### config.mk
export PLATFORM = ihp-sg13g2
export DESIGN_NAME = mixer_pwm_dac
export DESIGN_NICKNAME = d
export VERILOG_FILES = /design/src/rtl/mixer_pwm_dac.sv
export SDC_FILE = /design/constraint.sdc
export NUM_CORES = 1
export LEC_CHECK = 0
export BUFFER_PORTS_ARGS = -buffer_cell sg13g2_buf_4
export CAP_MARGIN = 5
export CORE_MARGIN = 25
export CORE_UTILIZATION = 60
export DETAILED_ROUTE_END_ITERATION = 10
export PLACE_DENSITY_LB_ADDON = 0.15
export SYNTH_ARGS = -nofsm -noshare
export SYNTH_HDL_FRONTEND = slang
export SYNTH_SLANG_ARGS = --single-unit
### constraint.sdc
create_clock -name clock -period 2.5 [get_ports clock]
set_input_delay 0.25 -clock clock [delete_from_list [all_inputs] [get_ports clock]]
set_output_delay 0.25 -clock clock [all_outputs]
set_load 0.02 [all_outputs]
### src/rtl/mixer_pwm_dac.sv
// Mixes CHANNELS voice samples with per-channel volume via a serial MAC FSM and drives a 1-bit
// audio pin with frame-synchronous PWM or a first-order sigma-delta modulator.
module mixer_pwm_dac #(
  parameter int CHANNELS = 4,
  parameter int SW       = 4,
  parameter int VW       = 2,
  parameter int OW       = 6,
  parameter int SHIFT    = 2
) (
  input  logic                   clock,
  input  logic                   reset,
  input  logic                   sample_ena,
  input  logic [CHANNELS*SW-1:0] samples,
  input  logic [CHANNELS*VW-1:0] volumes,
  input  logic                   pwm_ena,
  input  logic                   mode,
  output logic [OW-1:0]          mix_out,
  output logic                   mix_valid,
  output logic                   busy,
  output logic                   overrun,
  output logic                   pwm
);

  localparam int AW   = SW + VW + $clog2(CHANNELS) + (((CHANNELS & (CHANNELS - 1)) == 0) ? 1 : 0);
  localparam int IW   = (CHANNELS > 1) ? $clog2(CHANNELS) : 1;
  localparam int MW   = AW + OW;
  localparam int MAXV = (1 << OW) - 1;

  typedef enum logic [1:0] {IDLE, ACCUM, SCALE} state_t;

  state_t                       state, state_nxt;
  logic [CHANNELS-1:0][SW-1:0]  sh_s;
  logic [CHANNELS-1:0][VW-1:0]  sh_v;
  logic [IW-1:0]                idx;
  logic [AW-1:0]                acc;
  logic [SW+VW-1:0]             prod;
  logic [MW-1:0]                m_w;
  logic [OW-1:0]                m_sat;

  assign prod  = (SW+VW)'(sh_s[idx]) * (SW+VW)'(sh_v[idx]);
  // widened so the saturation compare is valid even when AW < OW
  assign m_w   = MW'(acc) >> SHIFT;
  assign m_sat = (m_w > MW'(MAXV)) ? OW'(MAXV) : m_w[OW-1:0];
  assign busy  = (state != IDLE);

  always_comb begin
    state_nxt = state;
    case (state)
      IDLE:    if (sample_ena) state_nxt = ACCUM;
      ACCUM:   if (idx == IW'(CHANNELS - 1)) state_nxt = SCALE;
      SCALE:   state_nxt = IDLE;
      default: state_nxt = IDLE;
    endcase
  end

  always_ff @(posedge clock) begin
    if (reset) begin
      state     <= IDLE;
      sh_s      <= '0;
      sh_v      <= '0;
      idx       <= '0;
      acc       <= '0;
      mix_out   <= '0;
      mix_valid <= 1'b0;
      overrun   <= 1'b0;
    end else begin
      state     <= state_nxt;
      mix_valid <= 1'b0;
      overrun   <= sample_ena && (state != IDLE);
      case (state)
        IDLE: if (sample_ena) begin
          sh_s <= samples;
          sh_v <= volumes;
          acc  <= '0;
          idx  <= '0;
        end
        ACCUM: begin
          acc <= acc + AW'(prod);
          idx <= idx + 1'b1;
        end
        SCALE: begin
          mix_out   <= m_sat;
          mix_valid <= 1'b1;
        end
        default: ;
      endcase
    end
  end

  logic [OW-1:0] cnt, sd, level;
  logic          mode_q;
  logic [OW:0]   sd_sum;

  assign sd_sum = {1'b0, sd} + {1'b0, level};

  always_ff @(posedge clock) begin
    if (reset) begin
      cnt    <= '0;
      sd     <= '0;
      level  <= '0;
      mode_q <= 1'b0;
      pwm    <= 1'b0;
    end else begin
      if (mode_q && mix_valid) level <= mix_out;
      if (pwm_ena) begin
        if (!mode_q) begin
          pwm <= (cnt < level);
          cnt <= cnt + 1'b1;
          // frame boundary: only here may level/mode change, so frames are never torn
          if (cnt == OW'(MAXV)) begin
            level  <= mix_out;
            mode_q <= mode;
            if (mode) sd <= '0;
          end
        end else begin
          pwm <= sd_sum[OW];
          sd  <= sd_sum[OW-1:0];
          if (sd_sum[OW] || level == '0) begin
            mode_q <= mode;
            if (!mode) cnt <= '0;
          end
        end
      end
    end
  end

endmodule
# Yosys cells after proc, flatten, opt, wreduce, memory -nomap -nowiden
# Index checks and enable logic that the tools add are counted.
[totals]
register_bits = 65
word_cells = 76
[classes]
magnitude_cmp = 3
add_sub_neg = 4
n_eq_ne = 8
multipliers = 1
reduce_logical = 14
mux = 27
[op_table]
columns = ["operator", "n"]
rows = [
  ["$mux 6", 11],
  ["$pmux 9 s2", 1],
  ["$add 9x6->9", 1],
  ["$mux 9", 1],
  ["$bmux 4 s2", 1],
  ["$mux 2", 4],
  ["$pmux 2 s2", 2],
  ["$reduce_bool 2->1", 4],
  ["$add 6x6->7", 1],
  ["$gt 7x6->1 const B", 1],
  ["$add 6x1->6 const B", 1],
  ["$eq 6x6->1 const B", 1],
  ["$logic_not 6->1", 1],
  ["$lt 6x6->1", 1],
  ["$mul 4x2->6", 1],
  ["$ne 2x2->1 const B", 3],
  ["$reduce_and 2->1", 3],
  ["$reduce_and 3->1", 2],
  ["$mux 1", 5],
  ["$bmux 2 s2", 1],
  ["$eq 2x2->1 const B", 2],
  ["$mux 4", 1],
  ["$lt 2x3->1 const B", 1],
  ["$add 2x1->2 const B", 1],
  ["5 further kinds", 6],
]

# Longest topological paths before layout
# Gate-level depths: netlist (run 1).
[depth]
word_depth = 5
depth_mapped = 11

# Least setup slack after synthesis (run 1)
# OpenSTA, ideal clock, no wires.
[synth_timing]
path_type = "register to register"
from = "register idx[0]"
to = "register acc[6]"
path_buffers = 2
setup_ps = 126
t_arrival_ps = 1755
stages_incl_launch_ff = 12
setup_slack_ps = 619
path_cell_list = "dfrbpq_1 > buf_16 > mux4_1 > buf_8 > or2_1 > a221oi_1 > a221oi_1 > a21o_1 > and2_1 > nor3_1 > mux2_1 > a21oi_1"
[synth_between]
elab_chain_len = 5
elab_cells_between_ends = 7
classes_between = "1 x add/sub; 1 x mul; 5 x mux"
[synth_lines]
columns = ["element", "line", "rtl"]
rows = [
  ["start: declaration", "34", "logic [IW-1:0] idx;"],
  ["start signal: assignment", "79", "idx <= idx + 1'b1;"],
  ["$bmux 4 s2 or $bmux 2 s2 (tied branches)", "40", "assign prod = (SW+VW)'(sh_s[idx]) * (SW+VW)'(sh_v[idx]);"],
  ["$mux 4 (implied by the code) or $mux 2 (tied branches)", "40", ""],
  ["$mul 4x2->6 (*)", "40", ""],
  ["$add 9x6->9 (*)", "78", "acc <= acc + AW'(prod);"],
  ["$pmux 9 s2 (*)", "70", "case (state)"],
  ["end signal: assignment", "78", ""],
  ["end: declaration", "35", "logic [AW-1:0] acc;"],
]
# Mark *: on every way between the ends. The rest lies on a longest branch, timed or not. The select of a mux whose other input is x is not followed.
# A chain may end at the register's enable or synchronous reset.

# Worst setup path after layout (run 1)
[layout_timing]
from = "register idx[0]"
to = "register acc[8]"
# Same word-level chain as after synthesis.

==> out/results.ini, run 1 <==
[synth]
ys_types=34
synth_area_leader_cell=dfrbpq_1
yosysSeqAreaShare=0.442
synth_top_area_frac=0.442
avgSynthCellArea_um2=14.9
syn_inst=484
yosysWarningCount=1
synthTopCellsByArea=dfrbpq_1, nand2_1, a21oi_1
syn_area_um2=7210
synth_seq_cells=65

[clock_tree]
numCtsBuffers=17
clkLatencyLatePin_ns=0.33
cts_root_buf=buf_4
cts_resized=0
cts_setup_buffers=0
cts_buffer_depth=2
clk_pin_slew_ns=0.03
postCtsHoldBufs=0
cts_sinks=65
cts_tree=done
cts.htree.levels=4

[setup_path]
reg2reg_depth=11
cp.required_ns=2.71
critPathKind=reg -> reg
timing.rr.end=acc[8]
path_max_fanout=8
arrival_ns=2.44
crit_start=idx[0]
start_kind=register
cp-end-kind=register
cpMostUsedCell=a221oi_1
path_buf_inv=2
rr_startpoint=idx[0]
cp.depth=11
critical-path-slowest-cell=dfrbpq_1
crit_family=compound AO/OA/AOI/OAI gates
path_cells=buf_4 > mux4_1 > buf_1 > and2_1 > nor2_1 > a221oi_1 > a21oi_2 > a221oi_1 > or3_1 > nand4_1 > mux2_1
max_stage_delay_ns=0.30
r2r_setup_slack_ns=0.28
endpoint=acc[8]

[routing]
vias=3576
drc=0
drt_iter0_markers=366
routed_wl_mm=13.0
routed_via_density=5.87
drtAntennaViolNets=0
first_pass_iters=4
wl_per_cell_um=21.4

[timing]
drv_slew=0
drv_fanout=1
period_minus_slack_ns=2.22
rsz0062_at_grt=false
hold_viol=0
fmax_mhz=450
tightest_slew_ns=0.400
fin_crit_sh=0.890
setup_viol=0
clock_skew_ns=0.00432
timing.final.ws_setup_ns=0.276
slew_headroom=0.841
fin_setup_tns_ns=0
timing.hold.ws_ns=0.0672

[min_path]
hold_path_class=in -> reg

[cells_and_area]
nNetsFinal=625
area_growth_pct=18.1
layout-drive-gt1-share=0.0969
design_area_um2=8510
stdcell_count=609
fillers=531
post-route-util=0.738
num_antenna_cells=0

[floorplan]
die-height_um=160
dieArea_um2=25500
fp.coreArea_um2=11500
die_width_um=160
start_util=0.625
n_tap_cell=0
io_pins=39
row_count=28

[grt]
grt_use_total=0.0729
grt_overflow=0
grt_pass1_vias=3636
grt_start_max_net_pins=17
antenna_found_initial=0
grt_pass1_wl_mm=21.9

[placement]
placed_cells=577
dp_hpwl_mm=10.1
portBuffers=38
routabilityCongestion=0.499
post-place-ws_ns=0.331
place_area_um2=8040

[status]
outcome=complete, but fails checks
violations=fanout limit

[power_and_ir_drop]
total_power_mw=2.44
ir_worst_vdd_uv=5940
p_leak_nw=234
p_per_area_nw_per_um2=286

[run]
drv_cap=0

[layout make-up]
class | count | area (um^2) | share of cell area
Tie cell | 65 | 472 | 0.0554
Clock buffer | 17 | 392 | 0.0460
Sequential cell | 65 | 3180 | 0.374
Inverter | 17 | 92.5 | 0.0109
Clock inverter | 15 | 81.6 | 0.00959
Timing Repair Buffer | 66 | 762 | 0.0895
Multi-Input combinational cell | 364 | 3530 | 0.414
[sequential cells by signal, summed over array words and instances, names as in the netlist]
register   flops
acc            9
cnt            6
idx            2
level          6
mix_out        6
mix_valid      1
mode_q         1
overrun        1
pwm            1
sd             6
sh_s          16
sh_v           8
state          2
[kinds of logic after synthesis]
| logic type | after synthesis | share of synthesized area |
|---|---|---|
| and+or+nand+nor | 234 | 0.271 |
| AOI/OAI and AO/OA | 106 | 0.148 |
| DFF | 65 | 0.442 |
| buffers and inverters | 54 | 0.0680 |
| xor gates and xnor gates | 13 | 0.0262 |
| muxes | 11 | 0.0443 |
| other | 1 | 0.00101 |
[worst min path at each step]
stage | slack, ns | start | cells past startpoint | end
2_1_floorplan | 0.28 | sh_s[4] | 2 | sh_s[4]
4_1_cts | 0.05 | reset | 2 | mix_valid
5_1_grt | 0.04 | reset | 2 | mix_valid
6_report | 0.07 | reset | 2 | mix_valid
3_5_place_dp | 0.29 | sh_v[3] | 2 | sh_v[3]
3_3_place_gp | 0.29 | sh_s[0] | 2 | sh_s[0]
[layer usage]
layer | global-route usage | wire length, um | up-vias
Metal4 | 0.00331 | 496 | 0
Metal3 | 0.118 | 5980 | 96
Metal2 | 0.177 | 6530 | 1597
Metal5 | 0 | 0 | -
Metal1 | - | - | 1883
[report_power, final]
group / switching (mW) / internal, mW
clock network: 0.316 / 0.500
logic: 0.0903 / 0.0708
registers: 0.0150 / 1.44
[Yosys cell counts]
cell and instances:
xnor2_1 9, and4_2 1, buf_4 7, mux4_1 6
nand2_1 88, nor3_1 26, a22oi_1 11, and4_1 3
inv_1 17, nand3_1 11, and2_1 11, nor2b_1 4
nor2_1 50, xor2_1 4, a21oi_1 56, nand4_1 2
buf_8 2, buf_1 23, buf_2 4, a21o_1 7
or3_1 4, a221oi_1 10, nor4_1 2, and3_1 7
a21oi_2 1, buf_16 1, or2_1 6, and3_2 1
o21ai_1 21, nand2b_1 17, mux2_1 5, dfrbpq_1 65
or4_1 1, tiehi 1
[layout by cell type (no fill, tap or decap), types with 9 or more instances in the layout]
| master | count |
|---|---|
| inv_1 | 32 |
| buf_1 | 27 |
| nor2_1 | 50 |
| a22oi_1 | 11 |
| tiehi | 65 |
| buf_8 | 16 |
| nand2_1 | 88 |
| nand2b_1 | 17 |
| nor3_1 | 26 |
| a221oi_1 | 10 |
| buf_4 | 40 |
| a21oi_1 | 56 |
| nand3_1 | 11 |
| xnor2_1 | 9 |
| and2_1 | 11 |
| dfrbpq_1 | 65 |
| o21ai_1 | 21 |
Power figures use the tool's default switching activity.
==> inputs of run 2 (changes only) <==
--- a/config.mk
+++ b/config.mk
@@ -8,9 +8,10 @@
 export BUFFER_PORTS_ARGS = -buffer_cell sg13g2_buf_4
 export CAP_MARGIN = 5
 export CORE_MARGIN = 25
-export CORE_UTILIZATION = 60
+export CORE_UTILIZATION = 35
 export DETAILED_ROUTE_END_ITERATION = 10
 export PLACE_DENSITY_LB_ADDON = 0.15
+export SKIP_CTS_REPAIR_TIMING = 1
 export SYNTH_ARGS = -nofsm -noshare
 export SYNTH_HDL_FRONTEND = slang
 export SYNTH_SLANG_ARGS = --single-unit
==> run 2 against run 1 <==
The flow still finishes with violations (fanout limit). Clock power rose by 68%. Worst setup slack improved by 0.078 ns. Core utilization fell by 29 points. Die area rose by 47%. Register-to-register slack improved by 0.08 ns. Critical path depth fell by 1. First-iteration DRC count fell by 66%. Wire length rose by 5.6%. Clock skew rose by 0.0060 ns. Global-route usage fell by 1.9 points. Final area rose by 4.2%. Non-clock buffer count rose by 1. Critical path type unchanged. Highest routed layer unchanged.
==> out/results.ini, run 2 (synthesis results as in run 1) <==
[cells_and_area]
top_register=sh_s
design_area_um2=8870
nNetsFinal=626
mostFrequentLayoutCell=nand2_1
largest_reg_flops=16
layout-drive-gt1-share=0.0967
num_antenna_cells=0
fillers=1224
final_cell_mix=nand2_1, dfrbpq_1, tiehi, a21oi_1, nor2_1
area_growth_pct=23.1
reg_top3=sh_s: 16 flops, acc: 9 flops, sh_v: 8 flops

[power_and_ir_drop]
ir_worst_vdd_uv=6580
p_leak_nw=742
total_power_mw=3.00
p_per_area_nw_per_um2=338

[setup_path]
cp.required_ns=2.68
start_kind=register
arrival_ns=2.33
r2r_setup_slack_ns=0.35
path_max_fanout=7
critPathKind=reg -> reg
cp-end-kind=register

[timing]
fin_setup_tns_ns=0
fin_crit_sh=0.858
hold_viol=0
fmax_mhz=466
setup_viol=0
drv_slew=0
slew_headroom=0.801
clock_skew_ns=0.0103
rsz0062_at_grt=false
tightest_slew_ns=0.498
period_minus_slack_ns=2.15
drv_fanout=1

[floorplan]
dieArea_um2=37400
fp.coreArea_um2=20000
row_count=37
start_util=0.360
die-height_um=194
io_pins=39
die_width_um=194
n_tap_cell=0

[routing]
routed_wl_mm=13.7
drtAntennaViolNets=0
wl_per_cell_um=22.5
vias=3436
drt_iter0_markers=124
routed_via_density=5.63
first_pass_iters=4
drc=0

[clock_tree]
clkLatencyLatePin_ns=0.30
cts_buffer_depth=2
numCtsBuffers=17
cts.htree.levels=4
cts_tree=done
cts_root_buf=buf_8
cts_sinks=65
clk_pin_slew_ns=0.03

[placement]
place_area_um2=8040
portBuffers=38
routabilityCongestion=0.499
dp_hpwl_mm=10.7

[grt]
grt_pass1_vias=3650
antenna_found_initial=0
grt_pass1_wl_mm=22.6
grt_start_max_net_pins=17
grt_use_total=0.0534
grt_overflow=0

[status]
violations=fanout limit
outcome=complete, but fails checks

[run]
drv_cap=0

[min_path]
hold_path_class=in -> reg

==> run 2: stage by stage <==
stage | hold slack (ns) | setup slack (ns) | util | instances
final | 0.0917 | 0.354 | 0.443 | 610
after global routing | 0.0687 | 0.154 | 0.443 | 610
after CTS | 0.0686 | 0.343 | 0.443 | 610
after detailed placement | 0.296 | 0.362 | 0.402 | 578
after global placement | 0.295 | 0.438 | 0.402 | 578
after floorplan | 0.277 | 0.619 | - | 548
==> run 2: power by group <==
group / total (mW) / switching (mW) / internal (mW)
combinational: 0.160 / 0.0888 / 0.0710
clock: 1.37 / 0.399 / 0.974
sequential: 1.46 / 0.0153 / 1.45
total: 3.00 / 0.503 / 2.49
==> run 2: critical path, stage by stage, from the launching register on <==
cell and delay [ns]:
dfrbpq_1 0.33, mux4_1 0.36, buf_1 0.16, a21o_1 0.17
and2_1 0.09, a221oi_1 0.24, a21oi_2 0.13, a221oi_1 0.13
or3_1 0.15, nand4_1 0.13, mux2_1 0.15
==> run 2: worst paths after layout <==
check	end	startpoint	cells after the start
hold reg to reg	sh_s[0]	sh_s[0]	2
setup reg to reg	acc[8]	idx[0]	10
hold / removal	mix_out[3]	reset	2
setup / recovery	acc[8]	idx[0]	10
==> run 2: cell type report <==
type | instances | area [um^2] | share of cell area
multi-input combinational | 364 | 3530 | 0.398
tie | 65 | 472 | 0.0532
timing repair buffer | 67 | 764 | 0.0861
clock buffer | 17 | 749 | 0.0845
inverter | 17 | 92.5 | 0.0104
clock inverter | 15 | 81.6 | 0.00920
sequential | 65 | 3180 | 0.359
==> run 2: layer usage <==
layer	wire (um)	vias up	track usage	share of wire
Metal1	-	1885	-	-
Metal2	6970	1523	0.127	0.51
Metal3	6630	28	0.0908	0.48
Metal4	151	0	0	0.011
Metal5	0	-	0	0
==> inputs of run 3 (changes only) <==
--- a/config.mk
+++ b/config.mk
@@ -10,6 +10,7 @@
 export CORE_MARGIN = 25
 export CORE_UTILIZATION = 35
 export DETAILED_ROUTE_END_ITERATION = 10
+export HOLD_SLACK_MARGIN = 0.15
 export PLACE_DENSITY_LB_ADDON = 0.15
 export SKIP_CTS_REPAIR_TIMING = 1
 export SYNTH_ARGS = -nofsm -noshare
==> run 3 against run 2 <==
The flow still finishes with violations (fanout limit). Clock skew decreased by 0.0043 ns. Sequential power about the same. Cell count increased by 4.1%. Flip-flop and latch count unchanged. Critical endpoint unchanged. Register-to-register slack about the same. Clock power about the same. Global-route usage unchanged.
==> out/results.ini, run 3 (synthesis results as in run 1) <==
[timing]
fin_crit_sh=0.861
drv_fanout=1
timing.final.ws_setup_ns=0.349
fin_setup_tns_ns=0
period_minus_slack_ns=2.15
rsz0062_at_grt=false
hold_viol=0
clock_skew_ns=0.00605
setup_viol=0
slew_headroom=0.806
fmax_mhz=465
drv_slew=0
tightest_slew_ns=0.486

[cells_and_area]
final_cell_mix=nand2_1, dfrbpq_1, tiehi, a21oi_1, nor2_1
nNetsFinal=651
design_area_um2=9280
layout-drive-gt1-share=0.0929
top_register=sh_s
mostFrequentLayoutCell=nand2_1
reg_top3=sh_s: 16 flops, acc: 9 flops, sh_v: 8 flops
fillers=1180
area_growth_pct=28.7
num_antenna_cells=0
largest_reg_flops=16
stdcell_count=635

[routing]
drc=0
metal3_wirelength_mm=6.53
vias=3530
wl_per_cell_um=21.9
routed_wl_mm=13.9
drtAntennaViolNets=0
metal2Wirelength_mm=7.18
first_pass_iters=4
wl_metal4_um=181
routed_via_density=5.56
drt_iter0_markers=116

[grt]
grt_start_max_net_pins=17
antenna_found_initial=0
grt_use_total=0.0534
grt_pass1_wl_mm=22.6
grt_overflow=0
grt_pass1_vias=3650

[clock_tree]
cts_sinks=65
cts.htree.levels=4
cts_tree=done
cts_root_buf=buf_8
numCtsBuffers=17
cts_buffer_depth=2
clk_pin_slew_ns=0.03
clkLatencyLatePin_ns=0.29

[setup_path]
cp.required_ns=2.68
start_kind=register
cp-end-kind=register
reg2reg_depth=10
path_max_fanout=7
arrival_ns=2.33
critPathKind=reg -> reg

[min_path]
min_delay_path_depth=3
hold_path_class=in -> reg

[floorplan]
row_count=37
start_util=0.360
n_tap_cell=0
die_width_um=194
fp.coreArea_um2=20000
io_pins=39
die-height_um=194
dieArea_um2=37400

[power_and_ir_drop]
ir_worst_vdd_uv=6540
p_per_area_nw_per_um2=325
total_power_mw=3.02
p_leak_nw=729

[placement]
routabilityCongestion=0.499
post-place-ws_ns=0.362
place_area_um2=8040
placed_cells=578
portBuffers=38
dp_hpwl_mm=10.7

[status]
outcome=complete, but fails checks
violations=fanout limit

[run]
drv_cap=0

## run 3: cell count changes in the layout (fill, tap and decap cells not counted), sizes merged
cell,change
dlygate4sd3,+25
## run 3: per-stage QoR
step,hold WS [ns],util
finish,0.158,0.464
global route,0.152,0.464
CTS,0.0686,0.443
detailed placement,0.296,0.402
global placement,0.295,0.402
floorplan,0.277,-
## run 3: layer usage
metal   global-route usage  up-vias  share of wire
Metal5                   0        -         0.0020
Metal4                   0        2          0.013
Metal3              0.0908       35           0.47
Metal2               0.127     1556           0.52
Metal1                   -     1937              -
## run 3: worst max-delay path, stage by stage (launching register included)
cell,delay [ns]
dfrbpq_1,0.33
mux4_1,0.36
buf_1,0.16
a21o_1,0.17
and2_1,0.09
a221oi_1,0.24
a21oi_2,0.13
a221oi_1,0.13
or3_1,0.15
nand4_1,0.13
mux2_1,0.15
## run 3: final cells by class
type / instances / area [um^2] / share of cell area
multi-input cells: 364 / 3530 / 0.380
inverters: 17 / 92.5 / 0.00997
clock inverters: 15 / 81.6 / 0.00880
clock buffers: 17 / 749 / 0.0808
repair buffers: 92 / 1170 / 0.126
tie cells: 65 / 472 / 0.0508
flip-flops and latches: 65 / 3180 / 0.343
## run 3: power breakdown
group	switching [mW]	internal [mW]
Sequential	0.0154	1.45
Clock	0.398	0.974
Combinational	0.0929	0.0919
## run 3: path summary, 6_finish.rpt
kind | from | slack (ns) | to
setup reg to reg | idx[0] | 0.35 | acc[8]
hold / removal | samples[7] | 0.16 | sh_s[7]
setup / recovery | idx[0] | 0.35 | acc[8]
hold reg to reg | sh_v[1] | 0.30 | sh_v[1]
